[src/rtl/alarm_time_setter.sv]
// alarm_time_setter: BCD alarm-time editor with 24-hour limits, commit strobe and armed flag.
// A field blink phase is produced while editing, and an idle timeout abandons the edit.
module alarm_time_setter #(
    parameter int BLINK_DIV = 500,
    parameter int TIMEOUT   = 10000
) (
    input  logic       clk,
    input  logic       resetN,
    input  logic       modeBtn,
    input  logic       incBtn,
    input  logic       decBtn,
    input  logic       setBtn,
    output logic [3:0] alarmHour1,
    output logic [3:0] alarmHour0,
    output logic [3:0] alarmMin1,
    output logic [3:0] alarmMin0,
    output logic       alarmLoad,
    output logic       armed,
    output logic       editing,
    output logic       fieldSel,
    output logic       blink
);
    localparam logic [1:0] S_IDLE   = 2'd0;
    localparam logic [1:0] S_HOUR   = 2'd1;
    localparam logic [1:0] S_MIN    = 2'd2;
    localparam logic [1:0] S_COMMIT = 2'd3;
    localparam int TW = $clog2(TIMEOUT + 1);
    localparam int BW = $clog2(BLINK_DIV + 1);

    logic [1:0]    r_state;
    logic [3:0]    r_wh1, r_wh0, r_wm1, r_wm0;
    logic [3:0]    r_h1, r_h0, r_m1, r_m0;
    logic          r_load, r_armed, r_blink;
    logic [TW-1:0] r_tcnt;
    logic [BW-1:0] r_bcnt;
    logic [7:0]    w_hinc, w_hdec, w_minc, w_mdec;
    logic          w_any, w_adj, w_abort, w_timeout, w_btick;

    always_comb begin
        w_any     = modeBtn | incBtn | decBtn | setBtn;
        w_adj     = incBtn ^ decBtn;
        w_abort   = modeBtn & setBtn;
        w_timeout = r_tcnt == TW'(TIMEOUT - 1);
        w_btick   = r_bcnt == BW'(BLINK_DIV - 1);
        w_hinc = ({r_wh1, r_wh0} == 8'h23) ? 8'h00 :
                 (r_wh0 == 4'd9) ? {r_wh1 + 4'd1, 4'd0} : {r_wh1, r_wh0 + 4'd1};
        w_hdec = ({r_wh1, r_wh0} == 8'h00) ? 8'h23 :
                 (r_wh0 == 4'd0) ? {r_wh1 - 4'd1, 4'd9} : {r_wh1, r_wh0 - 4'd1};
        w_minc = ({r_wm1, r_wm0} == 8'h59) ? 8'h00 :
                 (r_wm0 == 4'd9) ? {r_wm1 + 4'd1, 4'd0} : {r_wm1, r_wm0 + 4'd1};
        w_mdec = ({r_wm1, r_wm0} == 8'h00) ? 8'h59 :
                 (r_wm0 == 4'd0) ? {r_wm1 - 4'd1, 4'd9} : {r_wm1, r_wm0 - 4'd1};
    end

    always_ff @(posedge clk or negedge resetN) begin
        if (!resetN) begin
            r_state <= S_IDLE;
            {r_wh1, r_wh0, r_wm1, r_wm0} <= '0;
            {r_h1, r_h0, r_m1, r_m0}     <= '0;
            r_load  <= 1'b0;
            r_armed <= 1'b0;
            r_blink <= 1'b0;
            r_tcnt  <= '0;
            r_bcnt  <= '0;
        end else begin
            r_load <= 1'b0;
            case (r_state)
                S_IDLE: begin
                    if (modeBtn) begin
                        r_state <= S_HOUR;
                        {r_wh1, r_wh0, r_wm1, r_wm0} <= {r_h1, r_h0, r_m1, r_m0};
                        r_tcnt  <= '0;
                        r_bcnt  <= '0;
                        r_blink <= 1'b1;
                    end
                    if (setBtn)
                        r_armed <= ~r_armed;
                end
                S_HOUR, S_MIN: begin
                    r_tcnt  <= w_any ? '0 : r_tcnt + TW'(1);
                    r_bcnt  <= w_btick ? '0 : r_bcnt + BW'(1);
                    r_blink <= w_btick ? ~r_blink : r_blink;
                    if (w_abort) begin
                        r_state <= S_IDLE;
                        r_blink <= 1'b0;
                    end else if (setBtn) begin
                        r_state <= S_COMMIT;
                        r_blink <= 1'b0;
                    end else if (modeBtn) begin
                        r_state <= (r_state == S_HOUR) ? S_MIN : S_HOUR;
                        r_bcnt  <= '0;
                        r_blink <= 1'b1;
                    end else if (w_adj) begin
                        if (r_state == S_HOUR)
                            {r_wh1, r_wh0} <= incBtn ? w_hinc : w_hdec;
                        else
                            {r_wm1, r_wm0} <= incBtn ? w_minc : w_mdec;
                        r_bcnt  <= '0;
                        r_blink <= 1'b1;
                    end else if (w_timeout) begin
                        r_state <= S_IDLE;
                        r_blink <= 1'b0;
                    end
                end
                default: begin
                    {r_h1, r_h0, r_m1, r_m0} <= {r_wh1, r_wh0, r_wm1, r_wm0};
                    r_load  <= 1'b1;
                    r_armed <= 1'b1;
                    r_state <= S_IDLE;
                end
            endcase
        end
    end

    assign alarmHour1 = r_h1;
    assign alarmHour0 = r_h0;
    assign alarmMin1  = r_m1;
    assign alarmMin0  = r_m0;
    assign alarmLoad  = r_load;
    assign armed      = r_armed;
    assign editing    = (r_state == S_HOUR) || (r_state == S_MIN);
    assign fieldSel   = r_state == S_MIN;
    assign blink      = r_blink;
endmodule

[config.mk]
export PLATFORM = ihp-sg13g2
export DESIGN_NAME = alarm_time_setter
export DESIGN_NICKNAME = d
export VERILOG_FILES = /design/src/rtl/alarm_time_setter.sv
export SDC_FILE = /design/constraint.sdc
export NUM_CORES = 1
export LEC_CHECK = 0
export CORE_MARGIN = 22
export CORE_UTILIZATION = 57
export DETAILED_ROUTE_END_ITERATION = 10
export DONT_BUFFER_PORTS = 1
export HOLD_SLACK_MARGIN = 0.08
export PLACE_DENSITY = 0.73
export SLEW_MARGIN = 0
export SYNTH_ARGS = -nofsm -noshare
export SYNTH_HDL_FRONTEND = slang
export SYNTH_SLANG_ARGS = --single-unit
[constraint.sdc]
create_clock -name clk -period 2.6 [get_ports clk]
set_clock_uncertainty 0.05 [all_clocks]
set_input_delay 0.26 -clock clk [delete_from_list [all_inputs] [get_ports clk]]
set_output_delay 0.26 -clock clk [all_outputs]
set_load 0.02 [all_outputs]
[ihp-sg13g2_excerpts/config.mk]
# Excerpt of ihp-sg13g2/config.mk
# The design's config.mk overrides what is set with ?=.
export DONT_USE_CELLS += \
sg13g2_lgcp_1 \
sg13g2_sighold \
sg13g2_slgcp_1 \
sg13g2_dfrbp_2
export IO_PLACER_V ?= Metal2
export IO_PLACER_H ?= Metal3
export MIN_ROUTING_LAYER    ?= Metal2
export MAX_ROUTING_LAYER    ?= Metal5
[ihp-sg13g2_excerpts/tech.lef]
# Excerpt of ihp-sg13g2/lef/sg13g2_tech.lef
LAYER Metal2
  TYPE ROUTING ;
  DIRECTION VERTICAL ;
  PITCH 0.48 ;
  WIDTH 0.20 ;
END Metal2
LAYER Metal3
  TYPE ROUTING ;
  DIRECTION HORIZONTAL ;
  PITCH 0.42 ;
  WIDTH 0.20 ;
END Metal3
LAYER Metal4
  TYPE ROUTING ;
  DIRECTION VERTICAL ;
  PITCH 0.48 ;
  WIDTH 0.20 ;
END Metal4
LAYER Metal5
  TYPE ROUTING ;
  DIRECTION HORIZONTAL ;
  PITCH 0.42 ;
  WIDTH 0.20 ;
END Metal5
# Excerpt of ihp-sg13g2/lef/sg13g2_stdcell.lef
SITE CoreSite
  CLASS CORE ;
  SIZE 0.48 BY 3.78 ;
END CoreSite
[ihp-sg13g2_excerpts/setRC.tcl]
# Excerpt of ihp-sg13g2/setRC.tcl
# kohm/um and pF/um, for estimates until the routed wires are extracted.
set_layer_rc -layer Metal2 -resistance 2.53519E-03 -capacitance 1.69121E-04
set_layer_rc -layer Metal3 -resistance 1.54329E-03 -capacitance 1.82832E-04
set_layer_rc -layer Metal4 -resistance 6.31424E-04 -capacitance 1.66454E-04
set_layer_rc -layer Metal5 -resistance 6.84051E-04 -capacitance 8.57431E-05
set_wire_rc -signal -resistance 2.07259E-03 -capacitance 1.73072E-04
set_wire_rc -clock -resistance 2.48603E-03 -capacitance 1.44812E-04
[ihp-sg13g2_excerpts/cells.lib]
/* An excerpt, not the whole library; the values are those that the flow read. It holds, for a
   selection of cell families, the type with the most total area after synthesis (run 1). Some cells
   of the worst setup path after synthesis (run 1) are included. Some of that path's arcs have their
   delay table, with only the index points near the path's slews and loads. Where several tables fit
   an arc's edges, the slowest sets its delay; tables that set no delay on this path are left out.
   Further tables are examples, with their first few index points only. Other cells, attributes and
   tables are omitted. */
/* ihp-sg13g2/lib/sg13g2_stdcell_typ_1p20V_25C.lib */
library (sg13g2_stdcell_typ_1p20V_25C) {
  delay_model : table_lookup;
  capacitive_load_unit (1,pf);
  leakage_power_unit : "1pW";
  time_unit : "1ns";
  voltage_unit : "1V";
  nom_temperature : 25;
  nom_voltage : 1.2;
  operating_conditions (sg13g2_stdcell_typ_1p20V_25C) {
    process : 1;
    temperature : 25;
    voltage : 1.2;
  }
  power_lut_template (POWER_7x7ds1) {
    variable_1 : input_transition_time;
    variable_2 : total_output_net_capacitance;
  }
  lu_table_template (TIMING_DELAY_7x7ds1) {
    variable_1 : input_net_transition;
    variable_2 : total_output_net_capacitance;
  }
  power_lut_template (passive_POWER_7x1ds1) {
    variable_1 : input_transition_time;
  }
  cell (sg13g2_a21o_1) {
    area : 12.7008;
    pin (X) {
      direction : "output";
      function : "((A1*A2)+B1)";
      max_capacitance : 0.3;
      timing () {
        related_pin : "B1";
        timing_sense : positive_unate;
        timing_type : combinational;
        when : "(A1 * !A2)";
        cell_fall (TIMING_DELAY_7x7ds1) {
          index_1 ("0.0966, 0.174");
          index_2 ("0.001, 0.0234, 0.039");
          values ( \
            "0.12255, 0.187535, 0.223801", \
            "0.146158, 0.212662, 0.249121" \
          );
        }
      }
    }
    pin (A1) {
      direction : "input";
      capacitance : 0.00271758;
    }
    pin (A2) {
      direction : "input";
      capacitance : 0.00280734;
    }
    pin (B1) {
      direction : "input";
      capacitance : 0.00263163;
    }
  }
  cell (sg13g2_buf_2) {
    area : 9.072;
    pin (X) {
      direction : "output";
      function : "A";
      max_capacitance : 0.6;
      timing () {
        related_pin : "A";
        timing_sense : positive_unate;
        timing_type : combinational;
        cell_fall (TIMING_DELAY_7x7ds1) {
          index_1 ("0.0186, 0.0966");
          index_2 ("0.001, 0.0468, 0.078");
          values ( \
            "0.0610477, 0.122568, 0.157706", \
            "0.0973287, 0.160149, 0.195372" \
          );
        }
      }
    }
    pin (A) {
      direction : "input";
      capacitance : 0.00261926;
    }
  }
  cell (sg13g2_buf_4) {
    area : 14.5152;
    pin (X) {
      direction : "output";
      function : "A";
      max_capacitance : 1.2;
      timing () {
        related_pin : "A";
        timing_sense : positive_unate;
        timing_type : combinational;
        cell_fall (TIMING_DELAY_7x7ds1) {
          index_1 ("0.0186, 0.0966");
          index_2 ("0.001, 0.0936");
          values ( \
            "0.0624446, 0.126646", \
            "0.0998451, 0.165055" \
          );
        }
      }
    }
    pin (A) {
      direction : "input";
      capacitance : 0.00370215;
    }
  }
  cell (sg13g2_dfrbpq_1) {
    area : 48.9888;
    cell_leakage_power : 510.516;
    pin (Q) {
      direction : "output";
      function : "IQ";
      max_capacitance : 0.3;
    }
    pin (CLK) {
      direction : "input";
      capacitance : 0.00276968;
      internal_power () {
        rise_power (passive_POWER_7x1ds1) {
          index_1 ("0.0186, 0.0966, 0.174");
          values ( \
            "0.0110468, 0.0106605, 0.0106869" \
          );
        }
      }
    }
    pin (D) {
      direction : "input";
      capacitance : 0.00141962;
    }
    pin (RESET_B) {
      direction : "input";
      capacitance : 0.00508666;
    }
    ff (IQ,IQN) {
      clear : "RESET_B'";
      clocked_on : "CLK";
      next_state : "D";
    }
  }
  cell (sg13g2_mux2_1) {
    area : 18.144;
    cell_leakage_power : 246.339;
    pin (X) {
      direction : "output";
      function : "(!S*A0)+(S*A1)";
      max_capacitance : 0.3;
    }
    pin (A0) {
      direction : "input";
      capacitance : 0.00278055;
    }
    pin (A1) {
      direction : "input";
      capacitance : 0.00288461;
    }
    pin (S) {
      direction : "input";
      capacitance : 0.00505031;
    }
  }
  cell (sg13g2_nor4_1) {
    area : 10.8864;
    pin (Y) {
      direction : "output";
      function : "!(A+B+C+D)";
      max_capacitance : 0.3;
      timing () {
        related_pin : "B";
        timing_sense : negative_unate;
        timing_type : combinational;
        cell_rise (TIMING_DELAY_7x7ds1) {
          index_1 ("0.0186, 0.0966, 0.174");
          index_2 ("0.001, 0.0234");
          values ( \
            "0.110973, 0.377816", \
            "0.136035, 0.404107", \
            "0.152795, 0.425111" \
          );
        }
      }
    }
    pin (A) {
      direction : "input";
      capacitance : 0.00298675;
    }
    pin (B) {
      direction : "input";
      capacitance : 0.003003;
    }
    pin (C) {
      direction : "input";
      capacitance : 0.00297233;
    }
    pin (D) {
      direction : "input";
      capacitance : 0.00283259;
    }
  }
  cell (sg13g2_o21ai_1) {
    area : 9.072;
    cell_leakage_power : 126.64;
    pin (Y) {
      direction : "output";
      function : "!((A1+A2)*B1)";
      max_capacitance : 0.3;
      timing () {
        related_pin : "A1";
        timing_sense : negative_unate;
        timing_type : combinational;
        cell_fall (TIMING_DELAY_7x7ds1) {
          index_1 ("0.0966, 0.174");
          index_2 ("0.001, 0.0234");
          values ( \
            "0.0732122, 0.176555", \
            "0.089886, 0.206298" \
          );
        }
      }
      timing () {
        related_pin : "B1";
        timing_sense : negative_unate;
        timing_type : combinational;
        when : "(!A1 * A2)";
        cell_fall (TIMING_DELAY_7x7ds1) {
          index_1 ("0.0186, 0.0966, 0.174");
          index_2 ("0.001, 0.0234");
          values ( \
            "0.0305325, 0.125421", \
            "0.0513187, 0.164905", \
            "0.0623565, 0.198658" \
          );
        }
      }
      internal_power () {
        related_pin : "B1";
        rise_power (POWER_7x7ds1) {
          index_1 ("0.0186, 0.0966");
          index_2 ("0.001, 0.0234");
          values ( \
            "0.00172614, 0.00224959", \
            "0.00156982, 0.00200902" \
          );
        }
      }
    }
    pin (A1) {
      direction : "input";
      capacitance : 0.00337155;
    }
    pin (A2) {
      direction : "input";
      capacitance : 0.0033406;
    }
    pin (B1) {
      direction : "input";
      capacitance : 0.00320963;
    }
  }
}
; Cells and area after synthesis (run 1), for the excerpt's cell types
[synth_cell_usage]
columns = cell_type, count, area_um2
row1 = dfrbpq_1, 60, 2939.3
row2 = o21ai_1, 49, 444.5
row3 = mux2_1, 20, 362.9
row4 = a21o_1, 8, 101.6
row5 = buf_2, 6, 54.4
row6 = nor4_1, 3, 32.7
row7 = buf_4, 1, 14.5
row8 = types not in the excerpt (26), 252, 2414.6
row9 = total, 399, 6364.6

; Cell delays on the worst setup path before layout (run 1)
; No wires, ideal clock.
[synth_launch]
path_type = input to register
input_arrival_ns = 0.2600
[synth_arcs]
columns = cell_type, pins, edge_in_out, input_slew_ns, output_load_pF, cell_delay_ns
row1 = buf_4, A -> X, fall -> fall, 0.0000, 0.0277, 0.0720
row2 = nor4_1, B -> Y, fall -> rise, 0.0353, 0.0035, 0.1457
row3 = o21ai_1, A1 -> Y, rise -> fall, 0.1255, 0.0205, 0.1738
row4 = a21o_1, B1 -> X, fall -> fall, 0.1431, 0.0026, 0.1414
row5 = buf_2, A -> X, fall -> fall, 0.0288, 0.0240, 0.0967
row6 = o21ai_1, A1 -> Y, fall -> rise, 0.0492, 0.0033, 0.0943
row7 = o21ai_1, B1 -> Y, rise -> fall, 0.0735, 0.0014, 0.0472
[synth_path_end]
arrival_ns = 1.0310
t_required_ns = 2.4273
path_slack_ns = 1.3962

==> results.toml, run 1 <==
[clock_network]
clock_sinks = 60
cts_setup_buffers = 0
numCtsBuffers = 17
cts_buffer_depth = 2
postCtsHoldBufs = 2
clk_pin_slew_worst_paths_ps = 30
cts_tree = "built"
clockRootBuffer = "buf_4"
h-tree-depth = 4
cts_resized = 0
insertion_delay_ps = 330

[global_route]
grt_pass1_wl_mm = 16.9
grt_pass1_vias = 2768
antenna_found_initial = 0
gr-total-overflow = 0
grt.total_usage = 0.0678
grt_start_max_net_pins = 61

[drt]
postRouteAntennaNets = 0
remaining_drc_errors = 0
drt-pass1-iter-count = 4
route.metal4.wl_um = 405
wl_metal2_mm = 5.28
vias = 2890
detail_route.vias_per_cell = 6.72
drtIter0Drc = 194
metal3WireLength_mm = 5.17
avgRoutedWirePerCell_um = 25.2
drt-total-wl_mm = 10.9

[timing]
final.period_utilization = 0.615
report.final.slew_viol_count = 0
fin_crit_ps = 1600
drv_fanout = 1
rsz0062_at_grt = "false"
timing.fmax_mhz = 625
max_slew.worst_pin.slew_ps = 346
finalSetupViolCount = 0
final-hold-violation-count = 0
setup_tns_ps = 0
relSlewSlack = 0.862

[logic_synthesis]
ys_seq_area_frac = 0.462
yosysTopAreaCell = "dfrbpq_1"
syn_area_per_cell_um2 = 16.0
syn-num-nets = 405
ys_warn_count = 1
synth-main-ff-cell = "dfrbpq_1"
ys_seq_elements = 60
synth_area_mm2 = 0.00636
synthTopCellsByArea = "dfrbpq_1 46%, o21ai_1 7.0%, mux2_1 5.7%"
synth.top_cells.by_count = "60 x dfrbpq_1, 49 x o21ai_1, 37 x nor2_1"
synth_cell_types = 33
synth_most_common_cell = "dfrbpq_1"
synth_top_area_share = 0.462
synthCells = 399

[critical_path]
cp_data_required_time_ps = 2770
critPathMaxFanout = 7
cp-start-kind = "flop"
worst-r2r-setup-slack_ps = 1000
endpoint_kind = "flop"
path_class = "flop to flop"
cp.arrival_ps = 1770

[run]
drv_cap = 0

[pwr]
vdd_drop_max_v = 0.00576
p_leak_nw = 285
power_w = 0.00353
powerDensity_mw_per_mm2 = 517

[layout]
final_nets = 434
syn_to_final_growth_pct = 7.16
diodes = 0
final_core_util = 0.636
fillers = 525
drive_gt1_frac = 0.0512

[floorplanning]
num_tap_cells = 0
die_area_mm2 = 0.0224
core_area_mm2 = 0.0107
die_h_um = 150
die_w_um = 150
pin_count = 27
start_util = 0.593
rows = 27

[place]
portBuffers = 0
hpwl_mm = 7.63
place.gp.congestion = 0.487

[run_status]
outcome = "finished, violations left"
violations = "max-fanout violations"

[hold_path]
hold_class = "primary input to flop"
-- layer usage --
metal   vias to the layer above  global-route usage  part of all wire
Metal4                        0            0.000631             0.037
Metal3                      102               0.113              0.48
Metal5                        -                   0                 0
Metal1                     1502                   -                 -
Metal2                     1286               0.164              0.49
-- logic make-up after synthesis --
logic type                share of synthesized area
xor gates and xnor gates                     0.0570
muxes                                        0.0570
and+or+nand+nor                               0.222
AOI/OAI and AO/OA                             0.147
buffers and inverters                        0.0553
DFF                                           0.462
-- power by group --
group          internal (W)  total (W)  switching, W
clock network      0.000467   0.000733      0.000266
registers           0.00159    0.00183      0.000238
logic              0.000404   0.000966      0.000562
total               0.00246    0.00353       0.00107
-- final timing paths --
kind | from | end | cells past startpoint
setup / recovery | r_state[1]$_DFFE_PN0P_ | blink$_DFFE_PN0P_ | 8
hold / removal | incBtn | r_wh0[2]$_DFFE_PN0P_ | 3
setup reg to reg | r_state[1]$_DFFE_PN0P_ | blink$_DFFE_PN0P_ | 8
hold reg to reg | r_wm1[3]$_DFFE_PN0P_ | r_wm1[3]$_DFFE_PN0P_ | 2
max in group asynchronous | resetN | r_state[0]$_DFFE_PN0P_ | 4
min in group asynchronous | resetN | r_tcnt[1]$_DFFE_PN0P_ | 2
-- cell type report --
class                           count  area, um2  area share
Timing Repair Buffer               35        290      0.0426
Sequential cell                    60       2940       0.431
Inverter                           19        103      0.0152
Clock buffer                       17        392      0.0575
Clock inverter                      4       21.8     0.00319
Multi-Input combinational cell    295       3070       0.451
-- through the flow --
step	instances	hold slack, ps	worst slack [ps]	area, um2
after floorplan	399	226	1400	6360
after global placement	395	241	1060	6270
after detailed placement	395	255	1000	6270
after CTS	418	81.7	641	6720
after global routing	430	83.5	829	6820
final	430	88.6	1000	6820
-- layout by cell type (no fill, tap or decap), types with 8 or more instances in the layout --
master | synthesis | final
dfrbpq_1 | 60 | 60
o21ai_1 | 49 | 49
nor2_1 | 37 | 37
buf_1 | 15 | 31
nand2_1 | 29 | 29
a21oi_1 | 24 | 24
inv_1 | 19 | 23
mux2_1 | 20 | 20
buf_8 | 3 | 16
xnor2_1 | 15 | 15
nand2b_1 | 11 | 11
nor3_1 | 11 | 11
nor2b_1 | 11 | 11
nand3_1 | 11 | 11
nand4_1 | 10 | 10
xor2_1 | 10 | 10
a22oi_1 | 9 | 9
and2_1 | 8 | 8
a21o_1 | 8 | 8
-- critical path, cell delays in order (launching register included) --
cell      delay, ps
dfrbpq_1        220
nand2b_1        180
and2_1          190
inv_1           220
buf_1           220
nand4_1         160
nand2b_1        120
a21oi_1          80
nor2_1           40
-- flip-flops by register name, summed over array words and instances (netlist names) --
signal,count
alarmHour0,4
alarmHour1,4
alarmLoad,1
alarmMin0,4
alarmMin1,4
armed,1
blink,1
r_bcnt,9
r_state,2
r_tcnt,14
r_wh0,4
r_wh1,4
r_wm0,4
r_wm1,4
(Power assumes the default switching activity.)
==> run 2, diff against run 1 <==
Settings changed: ABC_AREA from default to 1, CORE_UTILIZATION 57 to 56, PLACE_DENSITY 0.73 to 0.75.
Clock period 2.6 ns to 1.4 ns, I/O delays scaled along.
==> run 2 against run 1 <==
The run still ends with max-fanout violations unresolved; cell count up 8.1%; combinational power up 110%; routed wire length down 5.5%; core utilization down 0.25 points; critical path type unchanged.
==> results.toml, run 2 <==
[floorplanning]
core_area_mm2 = 0.0105
start_util = 0.565
num_tap_cells = 0
die_w_um = 147
die_h_um = 147
pin_count = 27
die_area_mm2 = 0.0216
rows = 27

[drt]
remaining_drc_errors = 0
avgRoutedWirePerCell_um = 22.1
postRouteAntennaNets = 0
vias = 2918
detail_route.vias_per_cell = 6.28
drt-total-wl_mm = 10.3
drtIter0Drc = 189
drt-pass1-iter-count = 4

[layout]
regMostFlops = "r_tcnt"
reg_top3 = "r_tcnt: 14 flops, r_bcnt: 9 flops"
mostFrequentLayoutCells = "63 x nand2_1, 59 x inv_1, 59 x o21ai_1, 56 x dfrbpq_1, 49 x nor2_1"
largest_reg_flops = 14
drive_gt1_frac = 0.0817
diodes = 0
syn_to_final_growth_pct = 12.0
design_area_mm2 = 0.00664
layout_commonest_cell = "nand2_1"
final_nets = 469

[clock_network]
cts_tree = "built"
clockRootBuffer = "buf_4"
insertion_delay_ps = 330
clk_pin_slew_worst_paths_ps = 30
clock_sinks = 60
cts_buffer_depth = 2
numCtsBuffers = 17
h-tree-depth = 4

[logic_synthesis]
synthTopCellsByArea = "dfrbpq_1 50%, o21ai_1 9.0%, nand2_1 8.1%"
synth_cell_types = 25
synthCells = 418
synth_area_mm2 = 0.00593
syn-num-nets = 424
synth-main-ff-cell = "dfrbpq_1"
synth_most_common_cell = "nand2_1"
ys_seq_area_frac = 0.496
synth.top_cells.by_count = "66 x nand2_1, 60 x dfrbpq_1, 59 x o21ai_1"
yosysTopAreaCell = "dfrbpq_1"
ys_seq_elements = 60
synth_top_area_share = 0.496
ys_warn_count = 1
syn_area_per_cell_um2 = 14.2

[timing]
finalSetupViolCount = 0
max_slew.worst_pin.slew_ps = 257
final.period_utilization = 0.949
final-hold-violation-count = 0
whs_ps = 123
report.final.slew_viol_count = 0
fin_crit_ps = 1330
timing.fmax_mhz = 753
drv_fanout = 2
setup_tns_ps = 0
relSlewSlack = 0.897

[critical_path]
path_cells = "nand2_2, nor2_2, nand3_1, nor3_2, nand3_1, nor3_2, buf_1, o21ai_1, nor2b_1"
cp.arrival_ps = 1490
r2r_cells = 9
critPathMaxStageDelay_ps = 190
worst-r2r-setup-slack_ps = 70
cp_data_required_time_ps = 1560
critPathMaxFanout = 4
cp-start-kind = "flop"
path_class = "flop to flop"
endpoint_kind = "flop"
slowest_stage = "dfrbpq_1"

[run_status]
violations = "max-fanout violations"
outcome = "finished, violations left"

[place]
portBuffers = 0
place.gp.congestion = 0.497
hpwl_mm = 7.32
post_dp_cell_area_mm2 = 0.00601

[global_route]
grt.total_usage = 0.0668
globalRoutemetal4Util = 0
use_metal2 = 0.172
antenna_found_initial = 0
grt_start_max_net_pins = 61
grt_busiest_layer = "Metal2"
grt_pass1_wl_mm = 16.2
globalRoutemetal3Util = 0.104
gr-total-overflow = 0
grt_pass1_vias = 2791

[pwr]
power_w = 0.00684
vdd_drop_max_v = 0.00898
powerDensity_mw_per_mm2 = 1030
p_leak_nw = 274

[hold_path]
hold_depth = 6
hold_class = "primary input to flop"

[run]
drv_cap = 0
-- run 2: cell count changes after synthesis, moves of 13 or more --
cell     previous run  this run
nor3_1             11        25
mux2_1             20         2
nor2_1             37        50
nand2_1            29        66
inv_1              19        55
-- run 2: layout make-up --
class                   instances  area, um2
flip-flops and latches         60       2950
repair buffers                 36        367
fillers                       537       3840
clock buffers                  17        392
multi-input cells             292       2610
inverters                      56        307
clock inverters                 4       21.8
-- run 2: power by group --
part	total (W)	internal (W)	switching, W
registers	0.00345	0.00303	0.000415
logic	0.00205	0.000727	0.00132
clock network	0.00135	0.000868	0.000481
total	0.00684	0.00463	0.00222
-- run 2: logic make-up after synthesis --
group                     count (synthesis)  synth area share
and+or+nand+nor                         189             0.264
AOI/OAI and AO/OA                        93             0.146
buffers and inverters                    66            0.0680
DFF                                      60             0.496
xor gates and xnor gates                  8            0.0196
muxes                                     2           0.00612
-- run 2: final timing paths --
check	to	from
max	r_tcnt[12]$_DFFE_PN0P_	r_tcnt[2]$_DFFE_PN0P_
min	r_wh0[3]$_DFFE_PN0P_	incBtn
max reg2reg	r_tcnt[12]$_DFFE_PN0P_	r_tcnt[2]$_DFFE_PN0P_
min reg2reg	r_bcnt[8]$_DFFE_PN0P_	r_bcnt[8]$_DFFE_PN0P_
max in group asynchronous	r_tcnt[7]$_DFFE_PN0P_	resetN
min in group asynchronous	r_bcnt[4]$_DFFE_PN0P_	resetN
-- run 2: routing by layer --
metal / vias up / wire, um
Metal5: - / 40
Metal4: 4 / 223
Metal3: 48 / 4480
Metal2: 1336 / 5520
Metal1: 1530 / -
-- run 2: stage by stage --
step | utilization | worst slack (ps) | cells
2_1_floorplan | - | 80.9 | 418
3_3_place_gp | 0.573 | 71.6 | 432
3_5_place_dp | 0.574 | 7.55 | 433
4_1_cts | 0.619 | 33.3 | 458
5_1_grt | 0.633 | -22.8 | 465
6_report | 0.633 | 71.3 | 465
-- run 2: critical path: cells and delay by family (launching register included) --
kind / cells / cell delay [ps]
AOI/OAI and AO/OA: 1 / 60
buffers and inverters: 1 / 110
DFF: 1 / 190
and+or+nand+nor: 7 / 790
-- run 2: timing repair --
item,4_1_cts,5_1_grt
setup endpoints to repair,1,18
hold buffers,4,2
pin swaps,0,6
endpoints found under the hold margin,73,60
gates resized for setup,1,9
setup buffers,0,5
==> run 3, diff against run 2 <==
Settings changed: SETUP_SLACK_MARGIN from default to 0.15.
==> run 3 against run 2 <==
The run still ends with max-fanout violations unresolved; critical path depth grew 2; first-iteration DRC count up 17%; global-route usage rose by 0.15 points; cell count up 5.8%; hold slack got worse by 30 ps; via count up 3.2%; count of clock-buffer cells in the layout is 11 higher; sequential share of layout area fell by 2.1 points; power is 4.2% higher.
==> results.toml, run 3 (synthesized netlist as in run 2, its figures left out) <==
[run_status]
outcome = "finished, violations left"
violations = "max-fanout violations"

[hold_path]
hold_path.startpoint = "decBtn"
hold_class = "primary input to flop"
hold_depth = 4

[critical_path]
rr_startpoint = "r_state[1]$_DFFE_PN0P_"
path_class = "primary input to flop"
cp_data_required_time_ps = 1570
cp-start-kind = "primary input"
endpoint_kind = "flop"
cp-startpoint = "modeBtn"
r2r_cells = 10
critPathMaxFanout = 5
cp.arrival_ps = 1470

[timing]
fin_crit_ps = 1300
drv_fanout = 2
finalSetupViolCount = 0
fin_ws_ps = 95.9
report.final.slew_viol_count = 0
final.period_utilization = 0.931
rsz0062_at_grt = "true"
final-hold-violation-count = 0
setup_tns_ps = 0
max_slew.worst_pin.slew_ps = 297
relSlewSlack = 0.882
timing.fmax_mhz = 767

[floorplanning]
rows = 27
die_w_um = 147
start_util = 0.565
num_tap_cells = 0
die_h_um = 147
core_area_mm2 = 0.0105
die_area_mm2 = 0.0216
pin_count = 27

[pwr]
vdd_drop_max_v = 0.0118
power_w = 0.00713
powerDensity_mw_per_mm2 = 1020
p_leak_nw = 261

[layout]
instances_no_fill = 492
multi_input_area_mm2 = 0.00270
fillers = 511
seq_area_mm2 = 0.00295
reg_top3 = "r_tcnt: 14 flops, r_bcnt: 9 flops"
layout_commonest_cell = "o21ai_1"
syn_to_final_growth_pct = 17.8
final_nets = 485
regMostFlops = "r_tcnt"
largest_reg_flops = 14
mostFrequentLayoutCells = "59 x o21ai_1, 58 x nand2_1, 52 x dfrbpq_1, 51 x inv_1, 49 x buf_1"
diodes = 0
design_area_mm2 = 0.00698
drive_gt1_frac = 0.152

[place]
pre_cts_ws_ps = 37.7
dpl.cell_count = 432
hpwl_mm = 7.23
place.gp.congestion = 0.503
post_dp_cell_area_mm2 = 0.00602
portBuffers = 0

[clock_network]
numCtsBuffers = 17
insertion_delay_ps = 330
cts_buffer_depth = 2
h-tree-depth = 4
cts_tree = "built"
clock_sinks = 60
clk_pin_slew_worst_paths_ps = 30
clockRootBuffer = "buf_4"

[drt]
drt-pass1-iter-count = 4
avgRoutedWirePerCell_um = 21.7
vias = 3011
postRouteAntennaNets = 0
drtIter0Drc = 221
drt-total-wl_mm = 10.7
remaining_drc_errors = 0
detail_route.vias_per_cell = 6.12

[global_route]
grt_start_max_net_pins = 61
grt_pass1_vias = 2854
grt_pass1_wl_mm = 16.8
gr-total-overflow = 0
antenna_found_initial = 0
grt.total_usage = 0.0683

[run]
drv_cap = 0
-- run 3: worst max-delay path: stages --
cell           delay, ps
dlygate4sd3_1        410
inv_2                 70
nand2_2               60
nand2_2               90
nor3_2               130
nand3_1              140
nor3_2               160
buf_2                120
nand3_1               70
nand2_1               40
nor2b_1               30
-- run 3: final cells by class --
type	count	area share
flip-flops and latches	60	0.423
multi-input cells	292	0.387
repair buffers	52	0.0730
clock buffers	28	0.0676
inverters	56	0.0460
clock inverters	4	0.00312
-- run 3: per-stage QoR --
| step | util | hold slack, ps |
|---|---|---|
| 2_1_floorplan | - | 187 |
| 3_3_place_gp | 0.574 | 223 |
| 3_5_place_dp | 0.574 | 228 |
| 4_1_cts | 0.634 | -130 |
| 5_1_grt | 0.666 | 95.7 |
| 6_report | 0.666 | 93.2 |
-- run 3: power by group --
group | switching (W) | internal [W]
combinational | 0.00136 | 0.000830
sequential | 0.000426 | 0.00303
clock | 0.000525 | 0.000956
total | 0.00231 | 0.00482
-- run 3: worst paths after layout --
kind,endpoint,slack [ps]
setup / recovery,r_tcnt[13]$_DFFE_PN0P_,100
hold / removal,r_tcnt[0]$_DFFE_PN0P_,90
setup reg to reg,r_tcnt[13]$_DFFE_PN0P_,120
hold reg to reg,r_bcnt[8]$_DFFE_PN0P_,240
max in group asynchronous,r_wh1[0]$_DFFE_PN0P_,810
min in group asynchronous,r_bcnt[4]$_DFFE_PN0P_,450
-- run 3: timing repair --
action | CTS | global route
endpoints found under the hold margin | 73 | 60
resized for setup | 9 | 38
hold buffers | 3 | 2
pin swaps | 6 | 15
setup buffers | 6 | 17
endpoints found under the setup margin | 19 | 24
-- run 3: per-layer routing --
layer	vias up	routed length (um)	GRT usage
Metal1	1573	-	-
Metal3	88	4450	0.106
Metal4	2	534	0.000650
Metal2	1348	5690	0.175
Metal5	-	12	0
